### config.mk
export PLATFORM = asap7
export DESIGN_NAME = serial_adder
export DESIGN_NICKNAME = d
export VERILOG_FILES = /design/src/rtl/serial_adder.sv
export SDC_FILE = /design/constraint.sdc
export NUM_CORES = 1
export LEC_CHECK = 0
export BUFFER_PORTS_ARGS = -buffer_cell BUFx2_ASAP7_75t_R
export CORE_MARGIN = 2.5
export CORE_UTILIZATION = 35
export CORNER = WC
export CTS_CLUSTER_SIZE = 24
export DETAILED_ROUTE_END_ITERATION = 10
export PLACE_DENSITY = 0.55
export REMOVE_ABC_BUFFERS = 1
export SKIP_CTS_REPAIR_TIMING = 1
export SYNTH_ARGS = -nofsm -noshare
export SYNTH_HDL_FRONTEND = slang
export SYNTH_SLANG_ARGS = --single-unit
### constraint.sdc
# times in ps, capacitances in fF
create_clock -name clk -period 400 [get_ports clk]
set_input_delay 40 -clock clk [delete_from_list [all_inputs] [get_ports clk]]
set_output_delay 40 -clock clk [all_outputs]
set_load 2 [all_outputs]
### src/rtl/serial_adder.sv
// Bit-serial ripple adder: one full-adder slice plus a carry flop, LSB first, WIDTH clocks per result.
// Define SERIAL_ADDER_SUB_EN to add the `sub` port (a - b - c_in, c_out reports borrow).
module serial_adder #(
    parameter int WIDTH = 4
) (
    input  logic             clk,
    input  logic             rst_n,
    input  logic             start,
    input  logic [WIDTH-1:0] a,
    input  logic [WIDTH-1:0] b,
    input  logic             c_in,
`ifdef SERIAL_ADDER_SUB_EN
    input  logic             sub,
`endif
    output logic             busy,
    output logic             done,
    output logic [WIDTH-1:0] sum,
    output logic             c_out,
    output logic             overflow
);

    localparam int CW = $clog2(WIDTH);
    localparam logic [CW-1:0] LAST = CW'(WIDTH - 1);

    typedef enum logic [0:0] {
        IDLE = 1'b0,
        RUN  = 1'b1
    } state_t;

    state_t           state_q;
    logic [WIDTH-1:0] a_sh_q, b_sh_q, s_sh_q, s_sh_d;
    logic             carry_q, carry_d;
    logic [CW-1:0]    cnt_q;
    logic             inv_q;
    logic [WIDTH-1:0] sum_q;
    logic             c_out_q, ovf_q, done_q;
    logic             sum_bit;

    logic [WIDTH-1:0] b_load;
    logic             c_load, inv_load;

`ifdef SERIAL_ADDER_SUB_EN
    // Subtraction is a + ~b + ~c_in; the final carry is inverted to report a borrow.
    always_comb begin
        b_load   = sub ? ~b : b;
        c_load   = sub ? ~c_in : c_in;
        inv_load = sub;
    end
`else
    always_comb begin
        b_load   = b;
        c_load   = c_in;
        inv_load = 1'b0;
    end
`endif

    always_comb begin
        sum_bit = a_sh_q[0] ^ b_sh_q[0] ^ carry_q;
        carry_d = (a_sh_q[0] & b_sh_q[0]) | (a_sh_q[0] & carry_q) | (b_sh_q[0] & carry_q);
        s_sh_d  = {sum_bit, s_sh_q[WIDTH-1:1]};
    end

    always_ff @(posedge clk or negedge rst_n) begin
        if (!rst_n) begin
            state_q <= IDLE;
            a_sh_q  <= '0;
            b_sh_q  <= '0;
            s_sh_q  <= '0;
            carry_q <= 1'b0;
            cnt_q   <= '0;
            inv_q   <= 1'b0;
            sum_q   <= '0;
            c_out_q <= 1'b0;
            ovf_q   <= 1'b0;
            done_q  <= 1'b0;
        end else begin
            done_q <= 1'b0;
            case (state_q)
                IDLE: begin
                    if (start) begin
                        a_sh_q  <= a;
                        b_sh_q  <= b_load;
                        carry_q <= c_load;
                        inv_q   <= inv_load;
                        cnt_q   <= '0;
                        state_q <= RUN;
                    end
                end
                RUN: begin
                    a_sh_q  <= a_sh_q >> 1;
                    b_sh_q  <= b_sh_q >> 1;
                    s_sh_q  <= s_sh_d;
                    carry_q <= carry_d;
                    if (cnt_q == LAST) begin
                        // carry_q here is the carry into the MSB slice
                        sum_q   <= s_sh_d;
                        c_out_q <= carry_d ^ inv_q;
                        ovf_q   <= carry_q ^ carry_d;
                        done_q  <= 1'b1;
                        cnt_q   <= '0;
                        state_q <= IDLE;
                    end else begin
                        cnt_q <= cnt_q + 1'b1;
                    end
                end
                default: state_q <= IDLE;
            endcase
        end
    end

    assign busy     = (state_q == RUN);
    assign done     = done_q;
    assign sum      = sum_q;
    assign c_out    = c_out_q;
    assign overflow = ovf_q;

endmodule

==> impl_metrics.env, run 1 <==
export IMPL_tightest_slew_ps=151
export IMPL_setup_viol=0
export IMPL_min_path_type="input port to async pin"
export IMPL_area_growth_pct=23.8
export IMPL_die_area_um2=136
export IMPL_setup_ws_ps=47.0
export IMPL_tns_ps=0
export IMPL_grt_setup_unrepaired="no"
export IMPL_p_total_mw=0.238
export IMPL_r2r_cells=4
export IMPL_skew_ps=7.57
export IMPL_grt_first_pass_wirelength_um=459
export IMPL_grt_pass1_vias=913
export IMPL_powerDensity_nw_per_um2=12300
export IMPL_cp_startpoint="busy$_DFF_PN0_"
export IMPL_core_um2=40.9
export IMPL_slew_violations=0
export IMPL_final_hold_viol_count=0
export IMPL_portBuffers=19
export IMPL_fin_crit_ps=353
export IMPL_clock_root_buffer="BUFx2"
export IMPL_fin_nets=156
export IMPL_ys_warn_count=1
export IMPL_cp_max_fo=5
export IMPL_cts_sinks=22
export IMPL_grt_max_degree=23
export IMPL_ir_drop_v=0.00344
export IMPL_die_width_um=11.7
export IMPL_via_count=950
export IMPL_power_leakage_nw=153
export IMPL_initial_core_util_pct=38.1
export IMPL_clkTransAtPathRegs_ps=62
export IMPL_pin_count=20
export IMPL_route_detailed_drc=0
export IMPL_r2r_start="carry_q$_DFFE_PN0P_"
export IMPL_drtAntennaViolNets=0
export IMPL_routedWlPerCell_um=1.47
export IMPL_outcome="finished, final reports clean"
export IMPL_dp_cells=178
export IMPL_cts_tree="done"
export IMPL_netlist_area_um2=15.6
export IMPL_rows=23
export IMPL_synthDistinctLibCells=20
export IMPL_vias_per_cell=5.05
export IMPL_drive_gt1_share_pct=39.4
export IMPL_diodes=0
export IMPL_fmax_mhz=2830
export IMPL_worst_setup_path_end_kind="output port"
export IMPL_ys_seq_elements=22
export IMPL_critPathRequiredTime_ps=360
export IMPL_crit_type="flip-flop to output port"
export IMPL_die_h_um=11.7
export IMPL_start_kind="flip-flop"
export IMPL_place_ws_ps=61.5
export IMPL_ys_seq_area_share_pct=53.5
export IMPL_drt_wl_total_um=277
export IMPL_htree_levels=1
export IMPL_cts_buffers=3
export IMPL_drt_initial_drc_count=26
export IMPL_period_share_pct=88.2
export IMPL_grt_ovfl_total=0
export IMPL_track_usage_pct=2.64
export IMPL_avgSynthCellArea_um2=0.163
export IMPL_arrival_ps=313
export IMPL_dp_hpwl_um=207
export IMPL_maxCapViolations=0
export IMPL_cts_max_path_buffers=2
export IMPL_clk_latency_ps=72
export IMPL_relSlewSlack_pct=52.8
export IMPL_synthCells=96
export IMPL_place_congestion=0.474
export IMPL_firstDrtPassIters=4
export IMPL_layoutNonFillerInstCount=188
[cell usage after synthesis (all sizes together)]
cell	number	area [µm²]
OAI21	1	0.117
BUF	7	0.875
NAND2	17	1.49
OA31	1	0.219
XNOR2	1	0.160
DFFASRHQN	22	8.34
AND2	3	0.262
AO21	1	0.0875
NOR3	1	0.292
AOI21	8	0.933
INV	14	0.627
NOR2	1	0.0875
TIEHI	1	0.0437
OA211	9	1.05
FA	1	0.204
OA21	8	0.816
[cells by family after synthesis]
logic type	Yosys count	synth area share [%]
AOI/OAI and AO/OA	28	20.7
and+or+nand+nor	22	13.6
DFF	22	53.5
buffers and inverters	21	9.63
xor gates and xnor gates	1	1.03
adders and majority gates	1	1.31
other	1	0.280
[worst max-delay path: stages, from the launching register on]
cell	delay (ps)
DFFASRHQNx1	123
INVx1	34
BUFx2	45
BUFx2	37
[report_power, final]
group	switching (mW)	internal [mW]	total [mW]
clock	0.0163	0.00698	0.0232
combinational	0.0539	0.0568	0.111
sequential	0.0174	0.0863	0.104
total	0.0875	0.150	0.238
[per-stage QoR]
step / utilization (%) / hold slack, ps / area [µm²]
after floorplan: - / 11.8 / 15.6
after global placement: 45.4 / 73.2 / 18.6
after detailed placement: 45.4 / 74.0 / 18.6
after CTS: 46.2 / -21.5 / 18.9
after global routing: 47.2 / 4.00 / 19.3
final: 47.2 / 2.97 / 19.3
[cell type report]
cell class / count / area, µm²
sequential: 22 / 8.34
inverter: 14 / 0.627
clock buffer: 3 / 0.219
tap: 46 / 1.34
fill: 215 / 21.6
clock inverter: 1 / 0.0729
timing repair buffer: 28 / 2.04
multi-input combinational: 52 / 5.72
tie: 22 / 0.962
[path summary, 6_finish.rpt]
| check | end | slack (ps) |
|---|---|---|
| setup / recovery | busy | 47 |
| hold / removal | sum[1]$_DFFE_PN0P_ | 3 |
| setup reg to reg | sum[3]$_DFFE_PN0P_ | 61 |
| hold reg to reg | a_sh_q[1]$_DFFE_PN0P_ | 80 |
| max in group asynchronous | b_sh_q[2]$_DFFE_PN0P_ | 358 |
| min in group clk | a_sh_q[0]$_DFFE_PN0P_ | 13 |
[layout by cell type, fill, tap and decap left out, drive strengths merged]
cell type  synthesis  layout
OAI21              1       1
NOR2               1       1
AOI21              8       8
TIEHI              1      22
XNOR2              1       1
FA                 1       1
INV               14      15
AO21               1       1
BUF                7      31
OA21               8       8
AND2               3       3
NAND2             17      17
OA211              9       9
OA31               1       1
NOR3               1       1
DFFASRHQN         22      22
[registers in the layout (all words and copies together), names as in the netlist]
signal / flops
done: 1
carry_q: 1
busy: 1
a_sh_q: 4
overflow: 1
c_out: 1
b_sh_q: 4
s_sh_q: 3
sum: 4
cnt_q: 2
[metal layers]
layer	up-vias	global-route usage, %	routed length (µm)
M7	-	0	0
M6	0	0	0
M5	0	1.20	13
M4	10	1.68	30
M3	42	4.36	117
M2	526	5.82	114
M1	372	-	-
Power figures use the tool's default switching activity.
==> inputs of run 2 (changes only) <==
--- a/config.mk
+++ b/config.mk
@@ -7,12 +7,11 @@
 export LEC_CHECK = 0
 export BUFFER_PORTS_ARGS = -buffer_cell BUFx2_ASAP7_75t_R
 export CORE_MARGIN = 2.5
-export CORE_UTILIZATION = 35
+export CORE_UTILIZATION = 55
 export CORNER = WC
-export CTS_CLUSTER_SIZE = 24
+export CTS_CLUSTER_SIZE = 30
 export DETAILED_ROUTE_END_ITERATION = 10
-export PLACE_DENSITY = 0.55
-export REMOVE_ABC_BUFFERS = 1
+export PLACE_DENSITY = 0.78
 export SKIP_CTS_REPAIR_TIMING = 1
 export SYNTH_ARGS = -nofsm -noshare
 export SYNTH_HDL_FRONTEND = slang
==> impl_metrics.env, run 2 (same netlist as run 1, synthesis figures left out) <==
export IMPL_outcome="finished, final reports clean"
export IMPL_fin_crit_ps=377
export IMPL_place_congestion=0.463
export IMPL_grt_max_degree=23
export IMPL_cts_buffers=3
export IMPL_critPathRequiredTime_ps=360
export IMPL_cts_max_path_buffers=2
export IMPL_maxCapViolations=0
export IMPL_powerDensity_nw_per_um2=12600
export IMPL_dp_hpwl_um=204
export IMPL_vias_per_cell=5.43
export IMPL_wl_m4_um=22
export IMPL_cts_tree="done"
export IMPL_drt_initial_drc_count=34
export IMPL_r2r_cells=4
export IMPL_die_width_um=10.3
export IMPL_clk_latency_ps=69
export IMPL_core_um2=25.5
export IMPL_fmax_mhz=2650
export IMPL_cp_startpoint="busy$_DFF_PN0_"
export IMPL_grt_first_pass_wirelength_um=426
export IMPL_multi_input_area_um2=5.72
export IMPL_rr_endpoint="sum[3]$_DFFE_PN0P_"
export IMPL_min_path_type="input port to async pin"
export IMPL_cp_max_fo=9
export IMPL_r2r_start="carry_q$_DFFE_PN0P_"
export IMPL_tightest_slew_ps=144
export IMPL_tns_ps=0
export IMPL_fin_nets=152
export IMPL_fill_cells=144
export IMPL_final_common_cell="BUFx2"
export IMPL_track_usage_pct=3.08
export IMPL_pin_count=20
export IMPL_cpPeakStageDelay_ps=131
export IMPL_path_cells="INVx1, BUFx6f, BUFx2"
export IMPL_via_count=939
export IMPL_dr_max_layer_used="M5"
export IMPL_slew_violations=0
export IMPL_wl_m3_um=123
export IMPL_cp_slowest_cell="DFFASRHQNx1"
export IMPL_cts_sinks=22
export IMPL_rows=18
export IMPL_arrival_ps=337
export IMPL_drive_gt1_share_pct=37.2
export IMPL_portBuffers=19
export IMPL_ir_drop_v=0.00605
export IMPL_worst_setup_path_end_kind="output port"
export IMPL_die_area_um2=107
export IMPL_diodes=0
export IMPL_route_detailed_drc=0
export IMPL_wl_m2_um=89
export IMPL_final_hold_viol_count=0
export IMPL_crit_type="flip-flop to output port"
export IMPL_area_growth_pct=20.1
export IMPL_firstDrtPassIters=4
export IMPL_grt_setup_unrepaired="no"
export IMPL_place_ws_ps=49.3
export IMPL_die_h_um=10.3
export IMPL_crit_end="busy"
export IMPL_routedWlPerCell_um=1.50
export IMPL_drtAntennaViolNets=0
export IMPL_skew_ps=6.10
export IMPL_period_share_pct=94.2
export IMPL_htree_levels=1
export IMPL_final_cell_mix="26 x BUFx2, 22 x DFFASRHQNx1, 22 x TIEHIx1"
export IMPL_power_leakage_nw=150
export IMPL_initial_core_util_pct=61.3
export IMPL_reg2reg_setup_slack_ps=48
export IMPL_grt_pass1_vias=937
export IMPL_relSlewSlack_pct=54.9
export IMPL_start_kind="flip-flop"
export IMPL_setup_viol=0
export IMPL_setup_ws_ps=23.1
export IMPL_drt_wl_total_um=259
export IMPL_clock_root_buffer="BUFx2"
export IMPL_grt_ovfl_total=0
export IMPL_clkTransAtPathRegs_ps=54
export IMPL_regArea_um2=8.34
[run 2: cell count changes in the layout (fill, tap and decap cells not counted)]
cell and delta:
BUFx2 -5, BUFx6f +1, INVx3 -1
[run 2: stage by stage]
step	hold WS, ps	cell area [µm²]	utilization [%]	power, mW	instances
final	4.16	18.7	73.6	0.236	173
after global routing	3.11	18.7	73.6	0.246	173
after CTS	-17.8	18.5	72.7	0.236	170
after detailed placement	71.2	18.3	71.9	0.216	167
after global placement	70.8	18.3	71.9	0.213	167
after floorplan	11.8	16.5	-	0.198	117
[run 2: where the power goes]
part | internal (mW) | total [mW] | switching [mW]
sequential | 0.0863 | 0.104 | 0.0178
combinational | 0.0564 | 0.111 | 0.0546
clock | 0.00609 | 0.0204 | 0.0143
[run 2: metal layers]
metal / track usage (%) / vias to the layer above
M7: 0 / -
M3: 5.43 / 58
M2: 6.15 / 503
M4: 1.22 / 16
M1: - / 362
M6: 0 / 0
M5: 2.39 / 0
[run 2: how the worst min path moves through the flow]
stage	startpoint	end	slack [ps]	cells after the start
floorplan	rst_n	a_sh_q[0]$_DFFE_PN0P_	12	0
CTS	rst_n	done$_DFF_PN0_	-18	1
global route	a[3]	a_sh_q[3]$_DFFE_PN0P_	3	2
finish	rst_n	done$_DFF_PN0_	4	2
detailed placement	rst_n	done$_DFF_PN0_	71	1
global placement	rst_n	done$_DFF_PN0_	71	1
[run 2: final cells by class]
cell class              count  area share, %
multi-input cells          52           30.5
repair buffers             24           9.73
flip-flops and latches     22           44.5
clock buffers               3           1.17
well taps                  36           5.60
tie cells                  22           5.14
inverters                  14           3.35
[run 2: worst max-delay path: cells and delay by family (launching register included)]
kind                   cells  cell delay (ps)
buffers and inverters      3              135
flip-flops                 1              131
==> inputs of run 3 (changes only) <==
--- a/config.mk
+++ b/config.mk
@@ -6,13 +6,14 @@
 export NUM_CORES = 1
 export LEC_CHECK = 0
 export BUFFER_PORTS_ARGS = -buffer_cell BUFx2_ASAP7_75t_R
-export CORE_MARGIN = 2.5
+export CORE_MARGIN = 2
 export CORE_UTILIZATION = 55
 export CORNER = WC
 export CTS_CLUSTER_SIZE = 30
 export DETAILED_ROUTE_END_ITERATION = 10
 export PLACE_DENSITY = 0.78
 export SKIP_CTS_REPAIR_TIMING = 1
+export SLEW_MARGIN = 10
 export SYNTH_ARGS = -nofsm -noshare
 export SYNTH_HDL_FRONTEND = slang
 export SYNTH_SLANG_ARGS = --single-unit
==> impl_metrics.env, run 3 (same netlist as run 1, synthesis figures left out) <==
export IMPL_tns_ps=0
export IMPL_top_usage_layer="M2"
export IMPL_initial_core_util_pct=58.1
export IMPL_cp_num_buf_inv=3
export IMPL_start_kind="flip-flop"
export IMPL_drt_wl_total_um=247
export IMPL_route_detailed_drc=0
export IMPL_via_count=937
export IMPL_cts_max_path_buffers=2
export IMPL_grt_first_pass_wirelength_um=424
export IMPL_area_growth_pct=20.5
export IMPL_final_hold_viol_count=0
export IMPL_powerDensity_nw_per_um2=12500
export IMPL_clkTransAtPathRegs_ps=54
export IMPL_r2r_start="carry_q$_DFFE_PN0P_"
export IMPL_final_util_pct=69.9
export IMPL_setup_viol=0
export IMPL_critPathRequiredTime_ps=360
export IMPL_clk_latency_ps=67
export IMPL_outcome="finished, final reports clean"
export IMPL_grtUsagem2_pct=8.09
export IMPL_crit_type="flip-flop to output port"
export IMPL_final_common_cell="BUFx2"
export IMPL_cts_sinks=22
export IMPL_track_usage_pct=3.73
export IMPL_min_path_type="input port to async pin"
export IMPL_place_congestion=0.479
export IMPL_slew_violations=0
export IMPL_setup_ws_ps=49.9
export IMPL_layoutNonFillerInstCount=176
export IMPL_die_h_um=9.33
export IMPL_dp_cells=170
export IMPL_die_area_um2=87.0
export IMPL_portBuffers=19
export IMPL_diodes=0
export IMPL_critPathTopFamily="buffers and inverters"
export IMPL_r2r_cells=4
export IMPL_relSlewSlack_pct=55.4
export IMPL_cts_buffers=3
export IMPL_cpPeakStageDelay_ps=115
export IMPL_rows=19
export IMPL_reg2reg_setup_slack_ps=50
export IMPL_drt_initial_drc_count=51
export IMPL_fill_cells=138
export IMPL_drtAntennaViolNets=0
export IMPL_firstDrtPassIters=4
export IMPL_crit_top_cell="BUFx2"
export IMPL_maxCapViolations=0
export IMPL_grt_pass1_vias=900
export IMPL_power_leakage_nw=149
export IMPL_final_cell_mix="28 x BUFx2, 22 x DFFASRHQNx1, 22 x TIEHIx1"
export IMPL_routedWlPerCell_um=1.40
export IMPL_cp_max_fo=6
export IMPL_dp_hpwl_um=195
export IMPL_ir_drop_v=0.00744
export IMPL_grt_setup_unrepaired="no"
export IMPL_rr_endpoint="sum[3]$_DFFE_PN0P_"
export IMPL_path_cells="INVx1, BUFx2, BUFx2"
export IMPL_core_um2=26.9
export IMPL_fmax_mhz=2860
export IMPL_clock_root_buffer="BUFx2"
export IMPL_worst_setup_path_end_kind="output port"
export IMPL_skew_ps=5.84
export IMPL_grt_max_degree=23
export IMPL_pin_count=20
export IMPL_place_ws_ps=49.9
export IMPL_die_width_um=9.33
export IMPL_grt_ovfl_total=0
export IMPL_htree_levels=1
export IMPL_vias_per_cell=5.32
export IMPL_grtUsagem3_pct=7.07
export IMPL_cp_slowest_cell="DFFASRHQNx1"
export IMPL_use_m4_pct=1.48
export IMPL_cts_tree="done"
export IMPL_fin_crit_ps=350
export IMPL_period_share_pct=87.5
export IMPL_fin_nets=153
export IMPL_tightest_slew_ps=143
export IMPL_arrival_ps=310
export IMPL_drive_gt1_share_pct=37.7
[run 3: metrics by stage]
stage | instance area (µm²) | hold slack, ps | power [mW]
after floorplan | 16.5 | 11.8 | 0.198
after global placement | 18.4 | 71.5 | 0.213
after detailed placement | 18.4 | 72.4 | 0.215
after CTS | 18.6 | -15.6 | 0.235
after global routing | 18.8 | 3.69 | 0.245
final | 18.8 | 5.43 | 0.235
[run 3: report_power, final]
group | internal (mW) | leakage [nW] | total, mW | switching (mW)
clock | 0.00610 | 2.83 | 0.0201 | 0.0140
combinational | 0.0559 | 91.5 | 0.111 | 0.0552
sequential | 0.0863 | 54.7 | 0.104 | 0.0172
total | 0.148 | 149 | 0.235 | 0.0863
[run 3: final cells by class]
type / count / area (µm²) / area share, %
clock buffers: 3 / 0.219 / 1.16
inverters: 14 / 0.627 / 3.34
multi-input cells: 52 / 5.72 / 30.4
flip-flops and latches: 22 / 8.34 / 44.4
repair buffers: 25 / 1.82 / 9.70
tie cells: 22 / 0.962 / 5.12
well taps: 38 / 1.11 / 5.90
[run 3: worst reg2reg max path: stages (launching register included)]
cell and delay [ps]:
DFFASRHQNx1 113, INVx1 30, FAx1 110, NAND2x1 41
OA21x2 37
[run 3: how the worst max path moves through the flow]
stage,slack (ps),startpoint,endpoint,cells past startpoint
global placement,69,carry_q$_DFFE_PN0P_,sum[3]$_DFFE_PN0P_,4
global route,33,busy$_DFF_PN0_,busy,3
finish,50,busy$_DFF_PN0_,busy,3
floorplan,75,carry_q$_DFFE_PN0P_,overflow$_DFFE_PN0P_,5
detailed placement,50,carry_q$_DFFE_PN0P_,sum[3]$_DFFE_PN0P_,4
CTS,-3,busy$_DFF_PN0_,busy,3
[run 3: routing by layer]
layer | up-vias | wire (µm)
M1 | 364 | -
M2 | 511 | 91
M3 | 48 | 121
M4 | 14 | 19
M5 | 0 | 15
M6 | 0 | 0
M7 | - | 0
